===== src/rtl/tstate_sequencer_if.sv =====
// rtl/tstate_sequencer_if.sv - T-state sequencer signal bundle
interface tstate_sequencer_if #(
    parameter int OPW  = 8,
    parameter int CNTW = 16
);
    logic [2:0]      T;
    logic [15:0]     bus_in;
    logic            uend;
    logic            halt_req;
    logic            fetch_ar;
    logic            fetch_ir;
    logic            pc_inc;
    logic            exec;
    logic [OPW+2:0]  uaddr;
    logic [OPW-1:0]  ir;
    logic            treset;
    logic            halted;
    logic [CNTW-1:0] retired;

    modport master (
        output T, bus_in, uend, halt_req,
        input  fetch_ar, fetch_ir, pc_inc, exec, uaddr, ir, treset, halted, retired
    );

    modport slave (
        input  T, bus_in, uend, halt_req,
        output fetch_ar, fetch_ir, pc_inc, exec, uaddr, ir, treset, halted, retired
    );
endinterface


===== src/rtl/tstate_sequencer.sv =====
// rtl/tstate_sequencer.sv - fetch/execute decode, opcode latch, early-end and halt control
module tstate_sequencer #(
    parameter int OPW  = 8,
    parameter int CNTW = 16
) (
    input  logic              clk,
    input  logic              reset,
    tstate_sequencer_if.slave sif
);
    typedef enum logic {RUN, HALTED} state_t;

    state_t          state;
    logic [OPW-1:0]  ir_q;
    logic            treset_q;
    logic [CNTW-1:0] retired_q;

    logic run;
    logic in_exec;
    logic end_evt;
    logic unused_bus;

    assign run     = (state == RUN);
    assign in_exec = (sif.T >= 3'd2);
    // T7 ends the instruction even without uend: the counter wraps on its own.
    assign end_evt = run && in_exec && (sif.uend || (sif.T == 3'd7));

    assign unused_bus = ^sif.bus_in[15-OPW:0];

    assign sif.fetch_ar = run && (sif.T == 3'd0);
    assign sif.fetch_ir = run && (sif.T == 3'd1);
    assign sif.pc_inc   = run && (sif.T == 3'd1);
    assign sif.exec     = run && in_exec;
    assign sif.uaddr    = {ir_q, sif.T};
    assign sif.ir       = ir_q;
    assign sif.treset   = treset_q;
    assign sif.halted   = (state == HALTED);
    assign sif.retired  = retired_q;

    always_ff @(posedge clk or posedge reset) begin
        if (reset) begin
            state     <= RUN;
            ir_q      <= '0;
            treset_q  <= 1'b1;
            retired_q <= '0;
        end else begin
            case (state)
                RUN: begin
                    treset_q <= 1'b0;
                    if (sif.T == 3'd1)
                        ir_q <= sif.bus_in[15:16-OPW];
                    if (end_evt) begin
                        retired_q <= retired_q + CNTW'(1);
                        if (sif.halt_req) begin
                            state    <= HALTED;
                            treset_q <= 1'b1;
                        end else if (sif.T != 3'd7) begin
                            // Early end: pull the counter back to T0 for one edge.
                            treset_q <= 1'b1;
                        end
                    end
                end
                HALTED: begin
                    treset_q <= 1'b1;
                end
                default: begin
                    state    <= RUN;
                    treset_q <= 1'b1;
                end
            endcase
        end
    end
endmodule


===== src/flat_wrapper.sv =====
// flat-port wrapper written by rule: the top's interface ports become plain ports
module tstate_sequencer_flat 
#(
    parameter int OPW  = 8,
    parameter int CNTW = 16
)
  (clk, reset, sif_T, sif_bus_in, sif_uend, sif_halt_req, sif_fetch_ar, sif_fetch_ir, sif_pc_inc, sif_exec, sif_uaddr, sif_ir, sif_treset, sif_halted, sif_retired);
  tstate_sequencer_if #(.OPW(OPW), .CNTW(CNTW)) sif_i ();
  input  logic clk;
  input  logic reset;
  input wire logic [$bits(sif_i.T)-1:0] sif_T;
  input wire logic [$bits(sif_i.bus_in)-1:0] sif_bus_in;
  input wire logic [$bits(sif_i.uend)-1:0] sif_uend;
  input wire logic [$bits(sif_i.halt_req)-1:0] sif_halt_req;
  output wire logic [$bits(sif_i.fetch_ar)-1:0] sif_fetch_ar;
  output wire logic [$bits(sif_i.fetch_ir)-1:0] sif_fetch_ir;
  output wire logic [$bits(sif_i.pc_inc)-1:0] sif_pc_inc;
  output wire logic [$bits(sif_i.exec)-1:0] sif_exec;
  output wire logic [$bits(sif_i.uaddr)-1:0] sif_uaddr;
  output wire logic [$bits(sif_i.ir)-1:0] sif_ir;
  output wire logic [$bits(sif_i.treset)-1:0] sif_treset;
  output wire logic [$bits(sif_i.halted)-1:0] sif_halted;
  output wire logic [$bits(sif_i.retired)-1:0] sif_retired;
  assign sif_i.T = sif_T;
  assign sif_i.bus_in = sif_bus_in;
  assign sif_i.uend = sif_uend;
  assign sif_i.halt_req = sif_halt_req;
  assign sif_fetch_ar = sif_i.fetch_ar;
  assign sif_fetch_ir = sif_i.fetch_ir;
  assign sif_pc_inc = sif_i.pc_inc;
  assign sif_exec = sif_i.exec;
  assign sif_uaddr = sif_i.uaddr;
  assign sif_ir = sif_i.ir;
  assign sif_treset = sif_i.treset;
  assign sif_halted = sif_i.halted;
  assign sif_retired = sif_i.retired;
  tstate_sequencer #(.OPW(OPW), .CNTW(CNTW)) u_core (.clk(clk), .reset(reset), .sif(sif_i));
endmodule

===== config.mk =====
export PLATFORM = ihp-sg13g2
export DESIGN_NAME = tstate_sequencer_flat
export DESIGN_NICKNAME = d
export VERILOG_FILES = /design/src/rtl/tstate_sequencer_if.sv /design/src/rtl/tstate_sequencer.sv /design/src/flat_wrapper.sv
export SDC_FILE = /design/constraint.sdc
export NUM_CORES = 1
export LEC_CHECK = 0
export BUFFER_PORTS_ARGS = -buffer_cell sg13g2_buf_2
export CORE_ASPECT_RATIO = 0.9
export CORE_MARGIN = 20
export CORE_UTILIZATION = 51
export CTS_CLUSTER_SIZE = 5
export DETAILED_ROUTE_END_ITERATION = 8
export HOLD_SLACK_MARGIN = 0.12
export MAX_ROUTING_LAYER = Metal4
export PLACE_DENSITY = 0.87
export SLEW_MARGIN = 15
export SYNTH_ARGS = -nofsm -noshare
export SYNTH_HDL_FRONTEND = slang
export SYNTH_SLANG_ARGS = --single-unit

===== constraint.sdc =====
create_clock -name clk -period 1.64 [get_ports clk]
set_input_delay 0.164 -clock clk [delete_from_list [all_inputs] [get_ports clk]]
set_output_delay 0.164 -clock clk [all_outputs]
set_load 0.03 [all_outputs]

==> summary.txt, run 1 <==
GRT
  – Overall routing resource usage: 0.0772
  – Global-route wire length before repair: 6670 um
  – Maximum number of pins on one net before global-route repair: 9
  – Total grt overflow: 0
  – Via count of the first global-routing pass: 932
  – Initial antenna violation count: 0

Clock tree
  – Num CTS Buffers: 5
  – Worst-Skew Late Latency: 0.20 ns
  – Clock tree from TritonCTS: done
  – Number of instances resized during post-cts repair: 0
  – Number of H-tree levels: 2
  – Clock Sinks: 26
  – Clock buffer depth: 2
  – Clock Tree Root: sg13g2_buf_2
  – Hold buffer count at cts: 0
  – Setup bufs post-CTS: 0
  – Post-CTS clock slew at the launch and capture registers of the worst setup and hold paths: about 0.070 ns

Timing
  – Slew HR: 0.889
  – Setup repair after global routing missed its margin: false
  – Highest attainable clock frequency: roughly 0.85 GHz
  – Worst-margin pin slew: roughly 0.28 ns
  – Final Max Slew Viols: 0
  – Total of endpoints with negative setup slack in the final report: 0
  – Share of the cycle needed by the critical path after routing: 0.720
  – Number of failing hold endpoints at the final stage: 0
  – Fin Clk Skew: 0.00411 ns
  – Time the worst path needs with I/O delays and setup: 1.18 ns
  – Pins over their fanout limit: 0
  – Setup TNS Final: 0 ns

Worst setup path
  – Endpoint type of the worst setup path: primary output
  – Delay of the slowest cell on the worst path: 0.26 ns
  – Required arrival time at the worst endpoint: 1.48 ns
  – Critical path class: register to primary output
  – Sequence of cells on the critical path: nor3_1 -> nand2_1 -> inv_1 -> buf_2
  – Worst endpoint data arrival time: around 1.0 ns
  – Master of the slowest instance on the critical path: sg13g2_dfrbpq_1
  – Highest fanout seen on the critical path: 7
  – Cell family contributing the most delay on the critical path: simple AND/OR/NAND/NOR gates
  – Critical Path Source Type: register
  – Buffering stage count on the worst path with inverters included: 2

Hold path
  – Type of the most critical hold path: primary input to register

Floorplan
  – Die area: 0.0112 sq mm
  – I/O Pins: between 60 and 70
  – Row cnt: 15
  – CORE AREA: 0.00389 sq mm
  – Number of tap cells inserted: 0
  – Die extent in y: just over 100 um
  – Chip Width: about 110 um
  – Starting density of the core: 0.565

Placement
  – Cell area after placement: 0.00262 sq mm
  – Final weighted congestion in routability-driven placement: 0.743
  – Final HPWL from detailed placement: about 3800 um
  – Number of buffers inserted by port buffering: 55

Layout
  – Area Growth Syn to Fin: 21.9%
  – Filler cell count: 195
  – Antenna cells: 0
  – Cell area after layout: 0.00268 sq mm
  – Number of nets in the finished design: 187
  – Share of cells above drive strength 1: 0.378

Pwr
  – Total design power: 1.41 mW
  – Lkg Pwr: 90.6 nW
  – Peak VDD IR: 4.73 mV
  – PwrDens: about 530 mW/mm^2

Synth
  – Leading post-synthesis cells by cell area: sg13g2_dfrbpq_1 (58%), sg13g2_xnor2_1 (9.2%), sg13g2_mux2_1 (6.6%)
  – Top cell type by total area after synthesis: sg13g2_dfrbpq_1
  – Fraction of post-synthesis cell area in the top cell type by area: 0.579
  – Total of warnings raised by yosys: 1
  – Yosys cell types: 22
  – Fraction of the yosys area taken by sequential cells: 0.579
  – Flop and latch count out of synthesis: 26
  – Synthesized netlist net count: 134
  – Synth Area per Inst: 19.8 sq um
  – Post-synthesis cell count: 111
  – Post-Synthesis Cell Area: approximately 0.0022 sq mm

Route
  – Routed len/inst: around 27 um
  – Routed vias: about 950
  – Vias per std cell: ~5.8
  – Iteration-0 DRC Markers: 53
  – DRC violation count after routing: 0
  – Detailed Routing Iterations Pass 1: 4
  – WL final: about 4500 um
  – Final ANT Viol Nets: 0

Run status
  – Status: finished clean

Run
  – Maximum Capacitance Violations: 0
==> final cells by class <==
type                       count  area [sq um]  share of cell area
clock inverter                 2          10.9             0.00406
clock buffer                   5          45.4              0.0169
timing repair buffer          61           543               0.202
multi-input combinational     64           775               0.289
sequential                    26          1270               0.475
inverter                       6          32.7              0.0122
==> cell usage in the layout (no fill, tap or decap), types with 2 or more instances in the layout <==
cell,Yosys,final
sg13g2_a21o_1,2,2
sg13g2_and2_1,3,3
sg13g2_buf_1,13,6
sg13g2_buf_2,1,60
sg13g2_dfrbpq_1,26,26
sg13g2_inv_1,6,8
sg13g2_mux2_1,8,8
sg13g2_nand2_1,6,6
sg13g2_nand3_1,8,8
sg13g2_nand4_1,8,8
sg13g2_nor2_1,2,2
sg13g2_nor3_1,2,2
sg13g2_nor4_1,2,2
sg13g2_o21ai_1,2,2
sg13g2_xnor2_1,14,14
sg13g2_xor2_1,2,2
==> routing by layer <==
metal / up-vias / track usage / routed length, um
Metal5: - / - / 0
Metal4: 0 / 0 / 52
Metal3: 13 / 0.0894 / 2110
Metal2: 449 / 0.138 / 2310
Metal1: 491 / - / -
==> state kept, by name, summed over array words and instances, names as in the netlist <==
signal / flops
u_core.sif.retired: 16
u_core.sif.halted: 1
u_core.sif.ir: 8
u_core.sif.treset: 1
==> kinds of logic after synthesis <==
logic type / share of synthesized area
AOI/OAI and AO/OA: 0.0330
xor gates and xnor gates: 0.106
buffers and inverters: 0.0685
DFF: 0.579
muxes: 0.0660
and+or+nand+nor: 0.148
==> worst paths after layout <==
check	slack, ns	cells after the start	startpoint	to
worst max-delay path	0.46	4	u_core.sif.halted$_DFF_PP0_	sif_fetch_ir
worst min-delay path	0.16	2	sif_bus_in[12]	u_core.sif.ir[4]$_DFFE_PP0P_
worst max register to register	0.52	4	u_core.sif.retired[5]$_DFFE_PP0P_	u_core.sif.retired[14]$_DFFE_PP0P_
worst min register to register	0.29	1	u_core.sif.retired[15]$_DFFE_PP0P_	u_core.sif.retired[15]$_DFFE_PP0P_
max in group asynchronous	1.11	3	reset	u_core.sif.retired[4]$_DFFE_PP0P_
min in group asynchronous	0.24	2	reset	u_core.sif.halted$_DFF_PP0_
==> report_power, final <==
| group | switching [mW] | internal (mW) |
|---|---|---|
| combinational | 0.151 | 0.0886 |
| sequential | 0.0512 | 0.936 |
| clock | 0.121 | 0.0650 |
==> cell usage after synthesis <==
cell,number
sg13g2_dfrbpq_1,26
sg13g2_and2_1,3
sg13g2_inv_1,6
sg13g2_nor4_1,2
sg13g2_buf_2,1
sg13g2_buf_4,1
sg13g2_mux2_1,8
sg13g2_nor3_2,1
sg13g2_and4_1,1
sg13g2_a21o_1,2
sg13g2_nand3_1,8
sg13g2_xnor2_1,14
sg13g2_nand2_1,6
sg13g2_a21oi_2,1
sg13g2_o21ai_1,2
sg13g2_buf_1,13
sg13g2_nor3_1,2
sg13g2_xor2_1,2
sg13g2_nand4_1,8
sg13g2_nor2_1,2
sg13g2_nor2b_1,1
sg13g2_a221oi_1,1
==> per-stage QoR <==
stage               setup WS [ns]  instances  utilization  hold WS [ns]
detailed placement          0.436        157        0.674         0.276
CTS                         0.455        164        0.689         0.154
floorplan                   0.497        111            -         0.251
finish                      0.460        164        0.689         0.159
global route                0.353        164        0.689         0.134
global placement            0.512        157        0.674         0.271
No activity file was read; power rests on OpenSTA's default activity.
==> run 2: changes to the inputs <==
--- a/config.mk
+++ b/config.mk
@@ -8,12 +8,12 @@
 export BUFFER_PORTS_ARGS = -buffer_cell sg13g2_buf_2
 export CORE_ASPECT_RATIO = 0.9
 export CORE_MARGIN = 20
-export CORE_UTILIZATION = 51
+export CORE_UTILIZATION = 47
 export CTS_CLUSTER_SIZE = 5
 export DETAILED_ROUTE_END_ITERATION = 8
 export HOLD_SLACK_MARGIN = 0.12
 export MAX_ROUTING_LAYER = Metal4
-export PLACE_DENSITY = 0.87
+export PLACE_DENSITY = 0.81
 export SLEW_MARGIN = 15
 export SYNTH_ARGS = -nofsm -noshare
 export SYNTH_HDL_FRONTEND = slang
==> constraint.sdc (replaced) <==
create_clock -name clk -period 1.2 [get_ports clk]
set_input_delay 0.12 -clock clk [delete_from_list [all_inputs] [get_ports clk]]
set_output_delay 0.12 -clock clk [all_outputs]
set_load 0.03 [all_outputs]
==> summary.txt, run 2 (synthesis gave the netlist of run 1 again) <==
Placement
  – Final HPWL from detailed placement: 3580 um (was 3760 um)
  – Worst slack after detailed placement: 0.133 ns (was 0.436 ns)
  – Placed insts: 160 (was 157)
  – Final weighted congestion in routability-driven placement: 0.706 (was 0.743)
  – Number of buffers inserted by port buffering: 55 (unchanged)
  – Cell area after placement: 0.00265 sq mm (was 0.00262 sq mm)

Route
  – Iteration-0 DRC Markers: 31 (was 53)
  – Detailed Routing Iterations Pass 1: 4 (unchanged)
  – Final ANT Viol Nets: 0 (unchanged)
  – WL final: 4520 um (was 4470 um)
  – Vias per std cell: 5.41 (was 5.81)
  – Routed len/inst: 25.8 um (was 27.3 um)
  – DRC violation count after routing: 0 (unchanged)
  – Routed vias: 947 (was 953)

Pwr
  – Lkg Pwr: 113 nW (was 90.6 nW)
  – Peak VDD IR: 5.18 mV (was 4.73 mV)
  – Clock network power share: 0.162 (was 0.132)
  – PwrDens: 707 mW/mm^2 (was 527 mW/mm^2)
  – Switch share: 0.221 (was 0.229)
  – Comb pwr share: 0.169 (was 0.170)
  – Net load switching power: 0.450 mW (was 0.323 mW)
  – Internal power summed over all cells: 1.58 mW (was 1.09 mW)
  – Flop pwr share: 0.669 (was 0.699)
  – Total design power: 2.03 mW (was 1.41 mW)

Worst setup path
  – Highest fanout seen on the critical path: 8 (was 7)
  – Delay of the slowest cell on the worst path: 0.25 ns (was 0.26 ns)
  – Master of the slowest instance on the critical path: sg13g2_dfrbpq_1 (unchanged)
  – Sequence of cells on the critical path: nor3_2 -> nand2_1 -> buf_2 -> inv_1 -> buf_2 (was nor3_1 -> nand2_1 -> inv_1 -> buf_2)
  – Required arrival time at the worst endpoint: 1.08 ns (was 1.48 ns)
  – Cell family contributing the most delay on the critical path: buffers and inverters (was simple AND/OR/NAND/NOR gates)
  – Critical Path Source Type: register (unchanged)
  – Worst endpoint data arrival time: 0.96 ns (was 1.02 ns)
  – Endpoint type of the worst setup path: primary output (unchanged)
  – Buffering stage count on the worst path with inverters included: 3 (was 2)
  – Critical path class: register to primary output (unchanged)
  – Top cell by count, worst path: sg13g2_buf_2

Clock tree
  – Clock Tree Root: sg13g2_buf_4 (was sg13g2_buf_2)
  – Number of H-tree levels: 2 (unchanged)
  – Post-CTS clock slew at the launch and capture registers of the worst setup and hold paths: 0.05 ns (was 0.07 ns)
  – Clock buffer depth: 2 (unchanged)
  – Worst-Skew Late Latency: 0.19 ns (was 0.20 ns)
  – Clock tree from TritonCTS: done (unchanged)
  – Num CTS Buffers: 5 (unchanged)
  – Clock Sinks: 26 (unchanged)

Timing
  – Highest attainable clock frequency: ~0.93 GHz
  – Total of endpoints with negative setup slack in the final report: 0 (unchanged)
  – Worst-margin pin slew: 0.215 ns (was 0.279 ns)
  – Pins over their fanout limit: 0 (unchanged)
  – Final Max Slew Viols: 0 (unchanged)
  – Fin Clk Skew: 0.00520 ns (was 0.00411 ns)
  – Share of the cycle needed by the critical path after routing: 0.897
  – Slew HR: 0.914 (was 0.889)
  – Number of failing hold endpoints at the final stage: 0 (unchanged)
  – Worst hold margin: 0.129 ns (was 0.159 ns)
  – Setup TNS Final: 0 ns (unchanged)
  – Setup repair after global routing missed its margin: false (unchanged)
  – Time the worst path needs with I/O delays and setup: 1.08 ns
  – Final critical-path setup slack: 0.123 ns (was 0.460 ns)

GRT
  – Total grt overflow: 0 (unchanged)
  – Maximum number of pins on one net before global-route repair: 9 (unchanged)
  – Via count of the first global-routing pass: 981 (was 932)
  – Initial antenna violation count: 0 (unchanged)
  – Overall routing resource usage: 0.0775 (was 0.0772)
  – Global-route wire length before repair: 6960 um (was 6670 um)

Layout
  – Most common library cell in the layout ignoring fill and taps: sg13g2_buf_2 (unchanged)
  – Antenna cells: 0 (unchanged)
  – Non-filler cells in the finished layout: 175 (was 164)
  – Share of cells above drive strength 1: 0.371 (was 0.378)
  – Largest register FFs: 16 (unchanged)
  – Leading cell types in the layout, fill and taps excluded: sg13g2_buf_2 (56), sg13g2_dfrbpq_1 (26), sg13g2_xnor2_1 (14) (was sg13g2_buf_2 (60), sg13g2_dfrbpq_1 (26), sg13g2_xnor2_1 (14))
  – Filler cell count: 202 (was 195)
  – Number of nets in the finished design: 198 (was 187)
  – Cell area after layout: 0.00288 sq mm (was 0.00268 sq mm)
  – Post-layout util: 0.665 (was 0.689)
  – Area Growth Syn to Fin: 30.8% (was 21.9%)

Floorplan
  – I/O Pins: 64 (unchanged)
  – Starting density of the core: 0.508 (was 0.565)
  – Chip Width: 112 um (was 109 um)
  – Row cnt: 16 (was 15)
  – Die extent in y: 105 um (was 102 um)
  – CORE AREA: 0.00433 sq mm (was 0.00389 sq mm)
  – Number of tap cells inserted: 0 (unchanged)
  – Die area: 0.0118 sq mm (was 0.0112 sq mm)

Run
  – Maximum Capacitance Violations: 0 (unchanged)

Run status
  – Status: finished clean (unchanged)

Hold path
  – Type of the most critical hold path: primary input to register (unchanged)
==> run 2: cell types whose count changed in the layout (fill, tap and decap cells not counted), sizes merged <==
cell	delta
buf	+3
dlygate4sd3	+8
==> run 2: power by group through the flow <==
stage | logic (mW) | registers (mW) | clock network, mW
6_report | 0.343 | 1.36 | 0.330
5_1_grt | 0.363 | 1.37 | 0.369
4_1_cts | 0.343 | 1.36 | 0.338
3_5_place_dp | 0.328 | 1.37 | 0
3_3_place_gp | 0.327 | 1.36 | 0
2_1_floorplan | 0.115 | 1.45 | 0
==> run 2: timing repair <==
item                       in CTS  in global routing
hold buffers                    7                  1
gates resized for setup         0                  2
hold endpoints to repair        7                  1
setup endpoints to repair       0                  2
setup buffers                   0                  0
==> run 2: worst paths after layout <==
kind	endpoint	slack, ns	depth (start not counted)	startpoint
worst max-delay path	sif_fetch_ir	0.12	5	u_core.sif.halted$_DFF_PP0_
worst max register to register	u_core.sif.retired[13]$_DFFE_PP0P_	0.18	4	u_core.sif.retired[4]$_DFFE_PP0P_
min in group asynchronous	u_core.sif.ir[6]$_DFFE_PP0P_	0.24	2	reset
worst min-delay path	u_core.sif.ir[2]$_DFFE_PP0P_	0.13	2	sif_bus_in[10]
max in group asynchronous	u_core.sif.retired[10]$_DFFE_PP0P_	0.67	3	reset
worst min register to register	u_core.sif.retired[15]$_DFFE_PP0P_	0.28	1	u_core.sif.retired[15]$_DFFE_PP0P_
==> run 2: final cells by class <==
class,count,area [sq um],area share
sequential,26,1270,0.443
multi-input combinational,64,782,0.272
timing repair buffer,72,704,0.245
clock buffer,5,72.6,0.0252
inverter,6,32.7,0.0114
clock inverter,2,10.9,0.00379
==> run 2: layer usage <==
metal | vias up | GRT usage | wire length (um)
Metal3 | 9 | 0.0786 | 1770
Metal4 | 0 | 0 | 26
Metal1 | 516 | - | -
Metal5 | - | - | 0
Metal2 | 422 | 0.154 | 2720
==> run 2: worst reg2reg max path, delay by kind of cell, from the launching register on <==
| family | cells | stage delay [ns] |
|---|---|---|
| and+or+nand+nor | 3 | 0.53 |
| DFF | 1 | 0.25 |
| xor gates and xnor gates | 1 | 0.12 |
==> run 3: changes to the inputs <==
--- a/config.mk
+++ b/config.mk
@@ -12,8 +12,7 @@
 export CTS_CLUSTER_SIZE = 5
 export DETAILED_ROUTE_END_ITERATION = 8
 export HOLD_SLACK_MARGIN = 0.12
-export MAX_ROUTING_LAYER = Metal4
-export PLACE_DENSITY = 0.81
+export PLACE_DENSITY = 0.78
 export SLEW_MARGIN = 15
 export SYNTH_ARGS = -nofsm -noshare
 export SYNTH_HDL_FRONTEND = slang
==> summary.txt, run 3 (synthesis gave the netlist of run 1 again) <==
Clock tree
  – Clock Sinks: 26 (unchanged)
  – Post-CTS clock slew at the launch and capture registers of the worst setup and hold paths: 0.04 ns (was 0.05 ns)
  – Number of H-tree levels: 2 (unchanged)
  – Num CTS Buffers: 5 (unchanged)
  – Clock tree from TritonCTS: done (unchanged)
  – Clock buffer depth: 2 (unchanged)
  – Worst-Skew Late Latency: 0.19 ns (about the same)
  – Clock Tree Root: sg13g2_buf_4 (unchanged)

Floorplan
  – I/O Pins: 64 (unchanged)
  – Row cnt: 16 (unchanged)
  – CORE AREA: 0.00433 sq mm (unchanged)
  – Number of tap cells inserted: 0 (unchanged)
  – Starting density of the core: 0.508 (unchanged)
  – Chip Width: 112 um (unchanged)
  – Die area: 0.0118 sq mm (unchanged)
  – Die extent in y: 105 um (unchanged)

Timing
  – Final critical-path setup slack: 0.126 ns (was 0.123 ns)
  – Pins over their fanout limit: 0 (unchanged)
  – Number of failing hold endpoints at the final stage: 0 (unchanged)
  – Final Max Slew Viols: 0 (unchanged)
  – Time the worst path needs with I/O delays and setup: 1.07 ns (was 1.08 ns)
  – Share of the cycle needed by the critical path after routing: 0.895 (was 0.897)
  – Worst-margin pin slew: 0.215 ns (about the same)
  – Highest attainable clock frequency: 0.931 GHz (was 0.929 GHz)
  – Total of endpoints with negative setup slack in the final report: 0 (unchanged)
  – Fin Clk Skew: 0.00682 ns (was 0.00520 ns)
  – Setup TNS Final: 0 ns (unchanged)
  – Slew HR: 0.914 (about the same)
  – Setup repair after global routing missed its margin: false (unchanged)

Worst setup path
  – Critical path class: register to primary output (unchanged)
  – Worst reg-to-reg path cell count: 4 (unchanged)
  – Endpoint type of the worst setup path: primary output (unchanged)
  – Critical Path Source Type: register (unchanged)
  – Worst endpoint data arrival time: 0.95 ns (was 0.96 ns)
  – Flop2flop setup slack: 0.17 ns (was 0.18 ns)
  – Required arrival time at the worst endpoint: 1.08 ns (about the same)
  – Highest fanout seen on the critical path: 8 (unchanged)
  – Worst R2R End: u_core.sif.retired[9]$_DFFE_PP0P_ (was u_core.sif.retired[13]$_DFFE_PP0P_)
  – Worst reg2reg startpoint: u_core.sif.retired[0]$_DFFE_PP0P_ (was u_core.sif.retired[4]$_DFFE_PP0P_)

GRT
  – Overall routing resource usage: 0.0531 (was 0.0775)
  – Via count of the first global-routing pass: 920 (was 981)
  – Maximum number of pins on one net before global-route repair: 9 (unchanged)
  – Initial antenna violation count: 0 (unchanged)
  – Total grt overflow: 0 (unchanged)
  – Global-route wire length before repair: 6720 um (was 6960 um)

Route
  – Final ANT Viol Nets: 0 (unchanged)
  – Routed vias: 951 (was 947)
  – Iteration-0 DRC Markers: 66 (was 31)
  – Vias per std cell: 5.50 (was 5.41)
  – DRC violation count after routing: 0 (unchanged)
  – Routed len/inst: 25.9 um (was 25.8 um)
  – WL final: 4490 um (was 4520 um)
  – Detailed Routing Iterations Pass 1: 4 (unchanged)

Layout
  – Most common library cell in the layout ignoring fill and taps: sg13g2_buf_2 (unchanged)
  – Post-layout util: 0.660 (was 0.665)
  – Area Growth Syn to Fin: 29.9% (was 30.8%)
  – Non-filler cells in the finished layout: 173 (was 175)
  – Antenna cells: 0 (unchanged)
  – Share of cells above drive strength 1: 0.376 (was 0.371)
  – Number of nets in the finished design: 196 (was 198)
  – Filler cell count: 225 (was 202)
  – Largest register FFs: 16 (unchanged)
  – Leading cell types in the layout, fill and taps excluded: sg13g2_buf_2 (57), sg13g2_dfrbpq_1 (26), sg13g2_xnor2_1 (14) (was sg13g2_buf_2 (56), sg13g2_dfrbpq_1 (26), sg13g2_xnor2_1 (14))

Hold path
  – Hold Startpoint: sif_bus_in[14] (was sif_bus_in[10])
  – Type of the most critical hold path: primary input to register (unchanged)
  – Worst Hold Depth: 2 (unchanged)
  – Worst Hold End: u_core.sif.ir[6]$_DFFE_PP0P_ (was u_core.sif.ir[2]$_DFFE_PP0P_)

Placement
  – Worst slack after detailed placement: 0.113 ns (was 0.133 ns)
  – Placed insts: 158 (was 160)
  – Number of buffers inserted by port buffering: 55 (unchanged)
  – Final HPWL from detailed placement: 3540 um (was 3580 um)
  – Final weighted congestion in routability-driven placement: 0.557 (was 0.706)

Pwr
  – PwrDens: 709 mW/mm^2 (was 707 mW/mm^2)
  – Lkg Pwr: 109 nW (was 113 nW)
  – Peak VDD IR: 11.6 mV (was 5.18 mV)

Run
  – Maximum Capacitance Violations: 0 (unchanged)

Run status
  – Status: finished clean (unchanged)
## run 3: cell count changes in the layout (fill, tap and decap cells not counted), sizes merged
cell  before  now
buf       69   67
## run 3: cell type report
class,count,area (sq um),area share
Sequential cell,26,1270,0.446
Multi-Input combinational cell,64,782,0.274
Timing Repair Buffer,70,684,0.240
Clock buffer,5,72.6,0.0254
Inverter,6,32.7,0.0114
Clock inverter,2,10.9,0.00381
## run 3: power by group
group | switching (mW) | internal, mW
Combinational | 0.203 | 0.135
Clock | 0.173 | 0.159
Sequential | 0.0676 | 1.29
## run 3: worst max-delay path by stage
stage / endpoint / start / depth (start not counted) / slack (ns)
floorplan: sif_pc_inc / u_core.sif.halted$_DFF_PP0_ / 5 / 0.10
global placement: u_core.sif.retired[13]$_DFFE_PP0P_ / sif_T[1] / 6 / 0.15
detailed placement: u_core.sif.retired[14]$_DFFE_PP0P_ / sif_T[0] / 6 / 0.11
CTS: sif_fetch_ir / u_core.sif.halted$_DFF_PP0_ / 5 / 0.01
global route: sif_fetch_ir / u_core.sif.halted$_DFF_PP0_ / 5 / 0.05
finish: sif_fetch_ir / u_core.sif.halted$_DFF_PP0_ / 5 / 0.13
## run 3: layer usage
layer / up-vias / wire [um] / global-route usage
Metal1: 513 / - / -
Metal2: 427 / 2800 / 0.159
Metal3: 11 / 1610 / 0.0665
Metal4: 0 / 72 / 0
Metal5: - / 0 / 0
## run 3: critical path: stages, from the launching register on
cell             delay, ns
sg13g2_dfrbpq_1       0.24
sg13g2_nor3_2         0.10
sg13g2_nand2_1        0.09
sg13g2_buf_2          0.15
sg13g2_inv_1          0.06
sg13g2_buf_2          0.12
## run 3: metrics by stage
step	total power [mW]	hold slack, ns	cell area (sq um)
finish	2.03	0.127	2860
global route	2.10	0.135	2860
CTS	2.03	0.120	2780
detailed placement	1.70	0.279	2630
global placement	1.69	0.270	2630
floorplan	1.56	0.207	2200
## run 3: timing repair
action                                 in CTS  in global routing
setup endpoints to repair                   0                  2
setup buffers                               0                  0
gates resized for setup                     0                  2
hold buffers                                4                  4
endpoints found under the hold margin       4                  4
